[src/rtl/rgbw_frame_spi_master.sv]
// SPI mode-0 transmitter for one 7-byte RGBW lamp frame, MSB first.
// Each frame holds cs low for CS_SETUP + 112*CLK_DIV + 6*BYTE_GAP + CS_HOLD cycles.
module rgbw_frame_spi_master #(
  parameter int CLK_DIV  = 4,
  parameter int CS_SETUP = 2,
  parameter int BYTE_GAP = 2,
  parameter int CS_HOLD  = 2
) (
  input  logic       clk,
  input  logic       reset,
  input  logic       start,
  input  logic [7:0] mode_in,
  input  logic [7:0] color_idx_in,
  input  logic [7:0] lint_in,
  input  logic [7:0] red_in,
  input  logic [7:0] green_in,
  input  logic [7:0] blue_in,
  input  logic [7:0] white_in,
  output logic       busy,
  output logic       done,
  output logic       sck,
  output logic       cs,
  output logic       mosi
);

  localparam int MAX_AB = (CLK_DIV > CS_SETUP) ? CLK_DIV : CS_SETUP;
  localparam int MAX_CD = (BYTE_GAP > CS_HOLD) ? BYTE_GAP : CS_HOLD;
  localparam int MAXC   = (MAX_AB > MAX_CD) ? MAX_AB : MAX_CD;
  localparam int CW     = $clog2(MAXC + 1);

  localparam logic [CW-1:0] DIV_LAST   = CW'(CLK_DIV - 1);
  localparam logic [CW-1:0] SETUP_LAST = CW'(CS_SETUP - 1);
  localparam logic [CW-1:0] GAP_LAST   = CW'((BYTE_GAP > 0) ? BYTE_GAP - 1 : 0);
  localparam logic [CW-1:0] HOLD_LAST  = CW'(CS_HOLD - 1);

  typedef enum logic [2:0] {IDLE, SETUP, SHIFT, GAP, HOLD} state_t;

  state_t        state, state_nx;
  logic [CW-1:0] cnt, cnt_nx;
  logic [2:0]    bit_cnt, bit_nx;
  logic [2:0]    byte_cnt, byte_nx;
  logic [54:0]   shreg, sh_nx;
  logic          busy_nx, done_nx, sck_nx, cs_nx, mosi_nx;

  always_ff @(posedge clk or negedge reset) begin
    if (!reset) begin
      state    <= IDLE;
      cnt      <= '0;
      bit_cnt  <= '0;
      byte_cnt <= '0;
      busy     <= 1'b0;
      done     <= 1'b0;
      sck      <= 1'b0;
      cs       <= 1'b1;
      mosi     <= 1'b0;
    end else begin
      state    <= state_nx;
      cnt      <= cnt_nx;
      bit_cnt  <= bit_nx;
      byte_cnt <= byte_nx;
      busy     <= busy_nx;
      done     <= done_nx;
      sck      <= sck_nx;
      cs       <= cs_nx;
      mosi     <= mosi_nx;
    end
  end

  // Bits still to send after the one currently on mosi; data only, no reset.
  always_ff @(posedge clk) begin
    shreg <= sh_nx;
  end

  always_comb begin
    state_nx = state;
    cnt_nx   = cnt;
    bit_nx   = bit_cnt;
    byte_nx  = byte_cnt;
    sh_nx    = shreg;
    busy_nx  = busy;
    done_nx  = 1'b0;
    sck_nx   = sck;
    cs_nx    = cs;
    mosi_nx  = mosi;
    case (state)
      IDLE: begin
        if (start) begin
          sh_nx    = {mode_in[6:0], color_idx_in, lint_in, red_in, green_in, blue_in, white_in};
          mosi_nx  = mode_in[7];
          cs_nx    = 1'b0;
          busy_nx  = 1'b1;
          cnt_nx   = '0;
          bit_nx   = '0;
          byte_nx  = '0;
          state_nx = SETUP;
        end
      end
      SETUP: begin
        if (cnt == SETUP_LAST) begin
          cnt_nx   = '0;
          state_nx = SHIFT;
        end else begin
          cnt_nx = cnt + 1'b1;
        end
      end
      SHIFT: begin
        if (cnt != DIV_LAST) begin
          cnt_nx = cnt + 1'b1;
        end else begin
          cnt_nx = '0;
          sck_nx = ~sck;
          // Falling edge ends a bit: the next bit goes out while sck is low.
          if (sck) begin
            if (bit_cnt == 3'd7) begin
              bit_nx = '0;
              if (byte_cnt == 3'd6) begin
                state_nx = HOLD;
              end else begin
                byte_nx = byte_cnt + 3'd1;
                mosi_nx = shreg[54];
                sh_nx   = {shreg[53:0], 1'b0};
                if (BYTE_GAP > 0) state_nx = GAP;
              end
            end else begin
              bit_nx  = bit_cnt + 3'd1;
              mosi_nx = shreg[54];
              sh_nx   = {shreg[53:0], 1'b0};
            end
          end
        end
      end
      GAP: begin
        if (cnt == GAP_LAST) begin
          cnt_nx   = '0;
          state_nx = SHIFT;
        end else begin
          cnt_nx = cnt + 1'b1;
        end
      end
      HOLD: begin
        if (cnt == HOLD_LAST) begin
          cnt_nx   = '0;
          cs_nx    = 1'b1;
          mosi_nx  = 1'b0;
          busy_nx  = 1'b0;
          done_nx  = 1'b1;
          state_nx = IDLE;
        end else begin
          cnt_nx = cnt + 1'b1;
        end
      end
      default: state_nx = IDLE;
    endcase
  end

endmodule

[config.mk]
export PLATFORM = asap7
export DESIGN_NAME = rgbw_frame_spi_master
export DESIGN_NICKNAME = d
export VERILOG_FILES = /design/src/rtl/rgbw_frame_spi_master.sv
export SDC_FILE = /design/constraint.sdc
export NUM_CORES = 1
export LEC_CHECK = 0
export BUFFER_PORTS_ARGS = -buffer_cell BUFx2_ASAP7_75t_R
export CAP_MARGIN = 10
export CORE_MARGIN = 1
export CORE_UTILIZATION = 45
export CORNER = BC
export CTS_BUF_LIST = BUFx8_ASAP7_75t_R
export CTS_CLUSTER_DIAMETER = 25
export DETAILED_ROUTE_END_ITERATION = 8
export PLACE_DENSITY = 0.7
export SYNTH_ARGS = -nofsm -noshare
export SYNTH_HDL_FRONTEND = slang
export SYNTH_SLANG_ARGS = --single-unit
export TNS_END_PERCENT = 50
[constraint.sdc]
# times in ps, capacitances in fF
create_clock -name clk -period 198 [get_ports clk]
set_input_delay 19.8 -clock clk [delete_from_list [all_inputs] [get_ports clk]]
set_output_delay 19.8 -clock clk [all_outputs]
set_load 2 [all_outputs]
==> results of run 1 <==
kinds of logic after synthesis:
kind of cell	Yosys count	synth area share
buf+inv	43	0.0750
compound gates	143	0.267
other cells	1	0.000781
simple gates	153	0.250
xor+xnor	2	0.00573
flops	72	0.401
stage by stage:
step / worst slack [ps] / cells / hold WS, ps
3_5_place_dp: 3.23 / 585 / 28.1
6_report: 5.89 / 607 / 4.12
3_3_place_gp: 5.01 / 585 / 27.5
4_1_cts: 7.18 / 607 / 2.95
5_1_grt: -0.420 / 607 / 2.24
2_1_floorplan: -9.81 / 430 / -5.99
worst max path at each step:
stage | depth (start not counted) | to | from | slack [ps]
global placement | 7 | shreg[18]$_DFFE_PP_ | state[0]$_DFFE_PN0P_ | 5
CTS | 7 | byte_cnt[1]$_DFFE_PN0P_ | state[2]$_DFFE_PN0P_ | 7
detailed placement | 7 | shreg[15]$_DFFE_PP_ | state[0]$_DFFE_PN0P_ | 3
floorplan | 7 | shreg[14]$_DFFE_PP_ | cnt[2]$_DFFE_PN0P_ | -10
finish | 7 | shreg[45]$_DFFE_PP_ | state[0]$_DFFE_PN0P_ | 6
global route | 7 | shreg[11]$_DFFE_PP_ | state[0]$_DFFE_PN0P_ | -0.4
cells in the final DEF (no fill, tap or decap), types with 2 or more instances in the layout:
| cell type | n |
|---|---|
| TIEHIx1 | 17 |
| OA211x2 | 3 |
| OR3x1 | 7 |
| AND3x1 | 5 |
| AND5x1 | 2 |
| DFFASRHQNx1 | 17 |
| NOR2x1 | 6 |
| INVx2 | 3 |
| INVx1 | 15 |
| NAND2x1 | 119 |
| BUFx6f | 8 |
| XNOR2x2 | 2 |
| AOI21x1 | 6 |
| OA21x2 | 110 |
| OR4x1 | 3 |
| BUFx8 | 10 |
| BUFx2 | 69 |
| INVx4 | 3 |
| OR2x2 | 3 |
| BUFx3 | 30 |
| OAI21x1 | 2 |
| DFFHQNx1 | 55 |
| AOI22x1 | 3 |
| AND2x4 | 2 |
| NAND3x1 | 2 |
| AO21x1 | 13 |
worst max-delay path, cell delays in order, from the launching register on:
cell and delay, ps:
DFFASRHQNx1 44, BUFx3 17, NAND2x1 8, AO21x1 18
AO221x2 37, BUFx6f 25, NAND2x1 11, OA21x2 17
flip-flops by register name, summed over array words and instances (netlist names):
name / count
sck: 1
cnt: 3
mosi: 1
cs: 1
byte_cnt: 3
bit_cnt: 3
busy: 1
shreg: 55
done: 1
state: 3
timing repair:
| action | in CTS | in global routing |
|---|---|---|
| hold endpoints to repair | 19 | 0 |
| hold buffers | 6 | 0 |
| setup endpoints to repair | 0 | 6 |
power breakdown:
part	leakage [nW]	total (mW)	switching (mW)	internal, mW
sequential	11.0	0.507	0	0.507
clock	1.80	0.454	0.213	0.241
combinational	35.1	0.0354	0.0139	0.0215
metal layers:
| layer | up-vias | share of wire | global-route usage |
|---|---|---|---|
| M7 | - | 0 | 0 |
| M6 | 0 | 0 | 0 |
| M5 | 0 | 0.059 | 0.0429 |
| M4 | 55 | 0.055 | 0.0189 |
| M3 | 157 | 0.46 | 0.132 |
| M2 | 2084 | 0.42 | 0.167 |
| M1 | 1588 | - | - |
area by class of cell:
cell class                 instances  share of cell area
inverter                          15              0.0101
multi-input combinational        298               0.440
timing repair buffer             107               0.133
tie                               17              0.0112
tap                               82              0.0359
clock inverter                     6             0.00635
sequential                        72               0.338
clock buffer                      10              0.0263
==> summary.txt, run 1 <==
Global routing
  • Grt total ovfl: 0
  • First-pass GRT wire length: 1660 um
  • Largest net degree at the start of global routing: 31
  • Vias in the first global route: 3766
  • Total GRT Usage: 0.0728

Setup path
  • Cells on worst reg2reg path: 7
  • Crit Path Max Fanout: 23
  • R2R Path Start: state[0]$_DFFE_PN0P_
  • Crit Path Category: flop to flop
  • Crit path capture type: flop
  • Reg-to-Reg End: shreg[45]$_DFFE_PP_
  • CP Launch Type: flop
  • R2r setup slk: 6 ps
  • CP required: 231 ps
  • Crit path DAT: 225 ps

Floorplan
  • Cell row count: 41
  • Die W: 13.2 um
  • Core Box Area: 123 um2
  • DIE HEIGHT: 13.2 um
  • Ports: 64
  • Initial Util: 0.455
  • DIE AREA: 173 um2

Logic synthesis
  • Area contributors post-synth: DFFHQNx1 29%, OA21x2 20%, NAND2x1 19%
  • Mapped cell area: 56.0 um2
  • Most frequent cell after synthesis: NAND2x1
  • Synth async-reset ratio: 0.236
  • Gate Count Post-Synth: 414
  • Main synth FF type: DFFHQNx1
  • #FFs+latches synth: 72
  • Syn. warnings: 1
  • Seq/Total Area, Yosys: 0.401
  • Syn_area_per_cell: 0.135 um2
  • Yosys cell types: 33
  • Most common library cells after synthesis: 119 x NAND2x1, 110 x OA21x2, 55 x DFFHQNx1, 17 x DFFASRHQNx1, 15 x INVx1
  • Biggest area consumer among synthesized cells: DFFHQNx1
  • Yosys top cell area share: 0.286

Clock tree
  • Htree depth: 3
  • Setup Buffers After CTS: 0
  • Latest clock arrival within the worst-skew pair: 41 ps
  • CTS tree: done
  • Clk pin slew, worst setup/hold paths: 12 ps
  • Post-CTS Resized: 0
  • Total clock sinks: 72
  • CTS buffer count: 9
  • Maximum clock insertion buffer count: 2
  • Root Driver: BUFx8

Route
  • Antenna-violating nets left: 0
  • Routed WL: 966 um
  • M4 routed WL: 53 um
  • Vias per cell: 6.40
  • Vias: 3884
  • Wire length on M2: 406 um
  • Avg WL per Cell: 1.59 um
  • Initial drt markers: 72
  • # DRC: 0
  • Drt pass-1 iters: 3
  • M3 wire len: 449 um

Timing
  • Final setup viols: 0
  • Setup Total Neg Slack: 0 ps
  • Measured slew at the worst slew-check pin: 52.9 ps
  • Skew final: 2.25 ps
  • RSZ-0062 raised after global routing: yes
  • Tmin final: 192 ps
  • Headroom to the max-slew limit: 0.835
  • Hold Fails Final Rpt: 0
  • Max Slew Vio Count: 0
  • Fmax: 5210 MHz
  • Tcrit/Tclk final: 0.970

Cells and area
  • Ratio of cells with drive above 1 in the final layout: 0.470
  • Utilization after layout: 0.541
  • Fillers: 661
  • Final instance area: 66.6 um2
  • Synthesis-to-finish area growth: 18.9%
  • Nets@finish: 579
  • Sequential cell area: 22.5 um2
  • Inserted Diodes: 0
  • Multi-input gate area: 29.3 um2

Flow run
  • Maxcap violations: 0

Pwr
  • Pleak: 47.9 nW
  • PwrDens: 15000 mW/mm2
  • Total power: 0.996 mW
  • Max IR drop VDD: 7.37 mV

Placed design
  • Dpl hpwl: 695 um
  • PortBufs: 63
  • Placed inst area: 64.0 um2
  • GPL Wtd Cong: 0.513

Min path
  • Hold path cells: 4
  • Worst Hold End: shreg[0]$_SDFFCE_PP0P_
  • HP Class: primary input to flop
  • Min-delay src: white_in[0]

Outcome
  • Status: complete, no violations
(Power assumes the default switching activity.)
==> run 2, diff against run 1 <==
--- a/config.mk
+++ b/config.mk
@@ -13,7 +13,7 @@
 export CTS_BUF_LIST = BUFx8_ASAP7_75t_R
 export CTS_CLUSTER_DIAMETER = 25
 export DETAILED_ROUTE_END_ITERATION = 8
-export PLACE_DENSITY = 0.7
+export PLACE_DENSITY = 0.68
 export SYNTH_ARGS = -nofsm -noshare
 export SYNTH_HDL_FRONTEND = slang
 export SYNTH_SLANG_ARGS = --single-unit
==> constraint.sdc (replaced) <==
# times in ps, capacitances in fF
create_clock -name clk -period 180 [get_ports clk]
set_input_delay 18 -clock clk [delete_from_list [all_inputs] [get_ports clk]]
set_output_delay 18 -clock clk [all_outputs]
set_load 2 [all_outputs]
==> run 2 against run 1 <==
- the run now ends with setup timing unresolved
- combinational power rose by 10%
- clock skew barely moved
- non-clock buffer count rose by 21
- design area rose by 5.7%
- hold slack got worse by 2.2 ps
- worst setup slack got worse by 18 ps
- wire length rose by 5.0%
- register-to-register slack got worse by 18 ps
- fmax fell by 0.20%
- critical path depth did not move
- clock-buffer cell count fell by 1
- critical path type unchanged
- largest cell class unchanged
- highest routed layer unchanged
==> summary.txt, run 2 (synthesized netlist as in run 1, its figures left out) <==
Outcome
  • Status: finished with violations
  • Failing checks: setup timing

Floorplan
  • Die W: 13.2 um (unchanged)
  • DIE HEIGHT: 13.2 um (unchanged)
  • DIE AREA: 173 um2 (unchanged)
  • Cell row count: 41 (unchanged)
  • Ports: 64 (unchanged)
  • Initial Util: 0.455 (unchanged)
  • Core Box Area: 123 um2 (unchanged)

Route
  • Vias: 3948 (+1.6%)
  • Vias per cell: 6.29 (-1.8%)
  • Drt pass-1 iters: 3 (unchanged)
  • M4 routed WL: 60 um (+13%)
  • Routed WL: 1010 um (+5.0%)
  • # DRC: 0 (unchanged)
  • M3 wire len: 475 um (+5.8%)
  • Initial drt markers: 60 (-17%)
  • Highest metal used: M5
  • Antenna-violating nets left: 0 (unchanged)
  • Avg WL per Cell: 1.61 um (+1.5%)
  • Wire length on M2: 432 um (+6.4%)

Pwr
  • Max IR drop VDD: 8.65 mV (+17%)
  • Seq pwr share: 0.512 (+0.003)
  • PwrDens: 15500 mW/mm2 (+3.3%)
  • Sw power: 0.260 mW (+15%)
  • Pleak: 55.0 nW (+15%)
  • Combinational Power Share: 0.036 (about the same)
  • P_int: 0.828 mW (+7.6%)
  • Clock Power Share: 0.452 (-0.003)
  • Sw Ratio: 0.239 (+0.0114)

Clock tree
  • Htree depth: 3 (unchanged)
  • Root Driver: BUFx8
  • Latest clock arrival within the worst-skew pair: 41 ps (about the same)
  • CTS buffer count: 9 (unchanged)
  • Maximum clock insertion buffer count: 2 (unchanged)
  • Total clock sinks: 72 (unchanged)
  • Clk pin slew, worst setup/hold paths: 12 ps (about the same)
  • CTS tree: done

Timing
  • Hold Fails Final Rpt: 0 (unchanged)
  • RSZ-0062 raised after global routing: yes
  • Tmin final: 192 ps (+0.386 ps)
  • Setup ws final: -12.5 ps (-18.4 ps)
  • Tcrit/Tclk final: 1.07 (+0.0992)
  • Skew final: 2.30 ps (+0.0469 ps)
  • Measured slew at the worst slew-check pin: 54.5 ps (+1.63 ps)
  • Final setup viols: 59 (+59)
  • Headroom to the max-slew limit: 0.830 (-0.00509)
  • Fmax: 5190 MHz (-0.20%)
  • Worst hold slack: 1.91 ps (-2.21 ps)
  • Max Slew Vio Count: 0 (unchanged)

Cells and area
  • Commonest non-fill, non-tap cell in the layout: NAND2x1
  • Final instance area: 70.4 um2 (+5.7%)
  • Nets@finish: 600 (+3.6%)
  • Max reg flops: 55 (unchanged)
  • Fillers: 662 (+0.15%)
  • Commonest non-fill, non-tap cells in the layout: 114 x NAND2x1, 110 x OA21x2, 69 x BUFx2
  • Largest reg by FF count: shreg
  • Synthesis-to-finish area growth: 25.6%
  • Ratio of cells with drive above 1 in the final layout: 0.509 (+0.0387)
  • Inserted Diodes: 0 (unchanged)

Setup path
  • Crit. Startpoint: state[0]$_DFFE_PN0P_
  • Crit Path Category: flop to flop
  • CP required: 213 ps (-18 ps)
  • R2R Path Start: state[0]$_DFFE_PN0P_
  • Crit path DAT: 225 ps (about the same)
  • Crit path capture type: flop
  • Crit Path Max Fanout: 23 (unchanged)
  • CP Launch Type: flop

Flow run
  • Maxcap violations: 0 (unchanged)

Placed design
  • Dpl ws: -14.1 ps (-17.3 ps)
  • Placed inst area: 64.9 um2 (+1.5%)
  • Dpl hpwl: 701 um (+0.86%)
  • PortBufs: 63 (unchanged)
  • GPL Wtd Cong: 0.539 (+5.1%)

Global routing
  • Grt total ovfl: 0 (unchanged)
  • Largest net degree at the start of global routing: 24 (-23%)
  • Total GRT Usage: 0.0719 (-0.000946)
  • First-pass GRT wire length: 1660 um (-0.12%)
  • Vias in the first global route: 3841 (+2.0%)

Min path
  • HP Class: primary input to flop
  • Min-delay src: white_in[0]
[run 2: cell count changes in the layout (fill, tap and decap cells not counted), sizes merged]
cell	before	now
BUF	117	137
INV	21	22
[run 2: layer usage]
layer | GRT usage | vias up
M1 | - | 1630
M2 | 0.165 | 2116
M3 | 0.134 | 156
M4 | 0.0213 | 46
M5 | 0.0341 | 0
M6 | 0 | 0
M7 | 0 | -
[run 2: what timing repair did]
action,in CTS,in global routing
pin swaps,8,2
hold endpoints to repair,19,0
resized for setup,19,18
setup endpoints to repair,59,61
cloned,3,4
setup buffers,3,1
hold buffers,6,0
[run 2: worst paths after layout]
kind	to	slack, ps	cells after the start
max in group asynchronous	bit_cnt[1]$_DFFE_PN0P_	133	5
min in group asynchronous	cs$_DFFE_PN1P_	4	4
worst max-delay path	shreg[46]$_DFFE_PP_	-12	7
worst min-delay path	shreg[0]$_SDFFCE_PP0P_	2	4
worst min register to register	shreg[0]$_SDFFCE_PP0P_	38	1
worst max register to register	shreg[46]$_DFFE_PP_	-12	7
[run 2: stage by stage]
step / TNS, ps / util / std cells / power, mW
2_1_floorplan: -1552 / - / 430 / 0.578
3_3_place_gp: -515 / 0.527 / 595 / 0.611
3_5_place_dp: -684 / 0.527 / 595 / 0.610
4_1_cts: -396 / 0.562 / 623 / 1.10
5_1_grt: -810 / 0.571 / 628 / 1.11
6_report: -563 / 0.571 / 628 / 1.09
[run 2: power groups by stage]
stage               clock network, mW  registers (mW)  logic, mW
floorplan                           0           0.574    0.00351
global placement                    0           0.574     0.0361
detailed placement                  0           0.574     0.0360
CTS                             0.501           0.557     0.0392
global route                    0.516           0.557     0.0410
finish                          0.492           0.557     0.0390
[run 2: cell type report]
cell class                      instances  area, um2  area share
Tap cell                               82       2.39      0.0340
Inverter                               15      0.685     0.00974
Clock buffer                            9       1.57      0.0224
Tie cell                               17      0.744      0.0106
Multi-Input combinational cell        298       29.9       0.425
Sequential cell                        72       22.5       0.320
Clock inverter                          7      0.569     0.00808
Timing Repair Buffer                  128       12.0       0.171
[run 2: critical path: stages, from the launching register on]
cell	delay (ps)
DFFASRHQNx1	44
AND2x4	21
AND5x2	24
AO221x2	30
BUFx6f	16
BUFx12f	15
NAND2x1	11
OA21x2	16
==> run 3, diff against run 2 <==
--- a/config.mk
+++ b/config.mk
@@ -13,7 +13,7 @@
 export CTS_BUF_LIST = BUFx8_ASAP7_75t_R
 export CTS_CLUSTER_DIAMETER = 25
 export DETAILED_ROUTE_END_ITERATION = 8
-export PLACE_DENSITY = 0.68
+export PLACE_DENSITY = 0.67
 export SYNTH_ARGS = -nofsm -noshare
 export SYNTH_HDL_FRONTEND = slang
 export SYNTH_SLANG_ARGS = --single-unit
==> constraint.sdc (replaced) <==
# times in ps, capacitances in fF
create_clock -name clk -period 220 [get_ports clk]
set_input_delay 22 -clock clk [delete_from_list [all_inputs] [get_ports clk]]
set_output_delay 22 -clock clk [all_outputs]
set_load 2 [all_outputs]
==> run 3 against run 2 <==
- the run now ends clean
- register-to-register slack improved by 26 ps
- highest routed layer unchanged
- design area shrank 8.1%
- first-iteration DRC count is 13% higher
==> summary.txt, run 3 (synthesized netlist as in run 1, its figures left out) <==
Timing
  • Tmin final: 206 ps (+13.9 ps)
  • RSZ-0062 raised after global routing: no
  • Hold Fails Final Rpt: 0 (unchanged)
  • Setup Total Neg Slack: 0 ps (+563 ps)
  • Headroom to the max-slew limit: 0.836 (+0.00604)
  • Skew final: 2.23 ps (-0.0731 ps)
  • Fmax: 4840 MHz (-6.7%)
  • Measured slew at the worst slew-check pin: 52.6 ps (-1.93 ps)
  • Tcrit/Tclk final: 0.938 (-0.131)
  • Max Slew Vio Count: 0 (unchanged)
  • Final setup viols: 0 (-100%)
  • Worst hold slack: 2.87 ps (+0.963 ps)

Route
  • M3 wire len: 420 um (-12%)
  • Initial drt markers: 68 (+13%)
  • Wire length on M2: 400 um (-7.4%)
  • Antenna-violating nets left: 0 (unchanged)
  • Drt pass-1 iters: 2 (-1)
  • Vias per cell: 6.35 (+0.97%)
  • M4 routed WL: 59 um (-1.7%)
  • Avg WL per Cell: 1.58 um (-2.1%)
  • Vias: 3726 (-5.6%)
  • # DRC: 0 (unchanged)
  • Highest metal used: M5
  • Routed WL: 928 um (-8.5%)

Cells and area
  • Nets@finish: 559 (-6.8%)
  • Inserted Diodes: 0 (unchanged)
  • Synthesis-to-finish area growth: 15.4%
  • Max reg flops: 55 (unchanged)
  • Largest reg by FF count: shreg
  • Commonest non-fill, non-tap cell in the layout: NAND2x1
  • Fillers: 636 (-3.9%)
  • Commonest non-fill, non-tap cells in the layout: 119 x NAND2x1, 110 x OA21x2, 67 x BUFx2
  • Final instance area: 64.6 um2 (-8.1%)
  • Multi-input gate area: 29.3 um2 (-2.0%)
  • Non-Filler Instances: 587 (-6.5%)
  • Ratio of cells with drive above 1 in the final layout: 0.444 (-0.0656)
  • Sequential cell area: 22.5 um2 (unchanged)

Clock tree
  • Post-CTS Resized: 0 (-19)
  • Maximum clock insertion buffer count: 2 (unchanged)
  • CTS buffer count: 9 (unchanged)
  • Root Driver: BUFx8
  • Latest clock arrival within the worst-skew pair: 40 ps (about the same)
  • Total clock sinks: 72 (unchanged)
  • Clk pin slew, worst setup/hold paths: 12 ps (about the same)
  • CTS tree: done
  • Htree depth: 3 (unchanged)

Setup path
  • Crit path capture type: flop
  • Crit Path Max Fanout: 37 (+61%)
  • CP required: 253 ps (+40 ps)
  • Crit path DAT: 239 ps (+14 ps)
  • R2r setup slk: 14 ps (+26 ps)
  • CP Launch Type: flop
  • Crit Path Category: flop to flop

Placed design
  • PortBufs: 63 (unchanged)
  • Dpl hpwl: 663 um (-5.5%)
  • Placed inst area: 62.3 um2 (-4.1%)
  • GPL Wtd Cong: 0.507 (-5.9%)
  • Inst Count DP: 567 (-4.7%)

Floorplan
  • Initial Util: 0.455 (unchanged)
  • DIE HEIGHT: 13.2 um (unchanged)
  • DIE AREA: 173 um2 (unchanged)
  • Die W: 13.2 um (unchanged)
  • Cell row count: 41 (unchanged)
  • Ports: 64 (unchanged)
  • Core Box Area: 123 um2 (unchanged)

Outcome
  • Status: complete, no violations

Flow run
  • Maxcap violations: 0 (unchanged)

Pwr
  • Max IR drop VDD: 6.85 mV (-21%)
  • Pleak: 45.1 nW (-18%)
  • PwrDens: 13700 mW/mm2 (-11%)

Global routing
  • Grt total ovfl: 0 (unchanged)
  • First-pass GRT wire length: 1560 um (-6.4%)
  • Largest net degree at the start of global routing: 38 (+58%)
  • Vias in the first global route: 3556 (-7.4%)
  • Total GRT Usage: 0.0674 (-0.00451)

Min path
  • HP Class: primary input to async pin
## run 3: changes by cell type in the layout (fill, tap and decap cells not counted), moves of 2 or more
cell and delta:
INVx4 -4, INVx2 -2, INVx1 +5, NAND2x1 +5
BUFx2 -2, BUFx12f -5, BUFx6f -10, NAND2x2 -5
BUFx3 -23
## run 3: timing repair
action                     in CTS  in global routing
setup endpoints to repair       0                  0
hold buffers                    4                  0
setup buffers                   0                  0
hold endpoints to repair       18                  0
## run 3: cell type report
class,instances,share of cell area
inverters,15,0.0101
clock inverters,6,0.00541
tie cells,17,0.0115
well taps,82,0.0370
repair buffers,87,0.108
clock buffers,10,0.0271
multi-input cells,298,0.453
flip-flops and latches,72,0.348
## run 3: power by group
part | internal [mW] | switching [mW]
Clock | 0.214 | 0.183
Combinational | 0.0188 | 0.0124
Sequential | 0.456 | 0
Total | 0.689 | 0.196
## run 3: final timing paths
| check | from | end | depth (start not counted) |
|---|---|---|---|
| max in group asynchronous | reset | bit_cnt[0]$_DFFE_PN0P_ | 4 |
| worst max-delay path | state[2]$_DFFE_PN0P_ | shreg[27]$_DFFE_PP_ | 7 |
| worst max register to register | state[2]$_DFFE_PN0P_ | shreg[27]$_DFFE_PP_ | 7 |
| worst min register to register | shreg[0]$_SDFFCE_PP0P_ | shreg[0]$_SDFFCE_PP0P_ | 1 |
| min in group clk | start | cs$_DFFE_PN1P_ | 3 |
| worst min-delay path | reset | state[1]$_DFFE_PN0P_ | 3 |
## run 3: per-stage QoR
step                      setup WS (ps)  power (mW)  utilization
after global routing               3.87       0.909        0.525
after global placement             13.3       0.500        0.506
final                              13.6       0.885        0.525
after detailed placement           10.4       0.500        0.506
after floorplan                    9.35       0.473            -
after CTS                          14.6       0.893        0.525
## run 3: worst max-delay path, cell delays in order, from the launching register on
cell and delay (ps):
DFFASRHQNx1 47, BUFx6f 19, NAND2x1 12, AO21x1 20, AO221x2 34, BUFx6f 27
NAND2x1 14, OA21x2 17
## run 3: metal layers
metal / vias to the layer above / global-route usage
M3: 155 / 0.122
M4: 48 / 0.0182
M6: 0 / 0
M5: 0 / 0.0349
M2: 1975 / 0.159
M7: - / 0
M1: 1548 / -
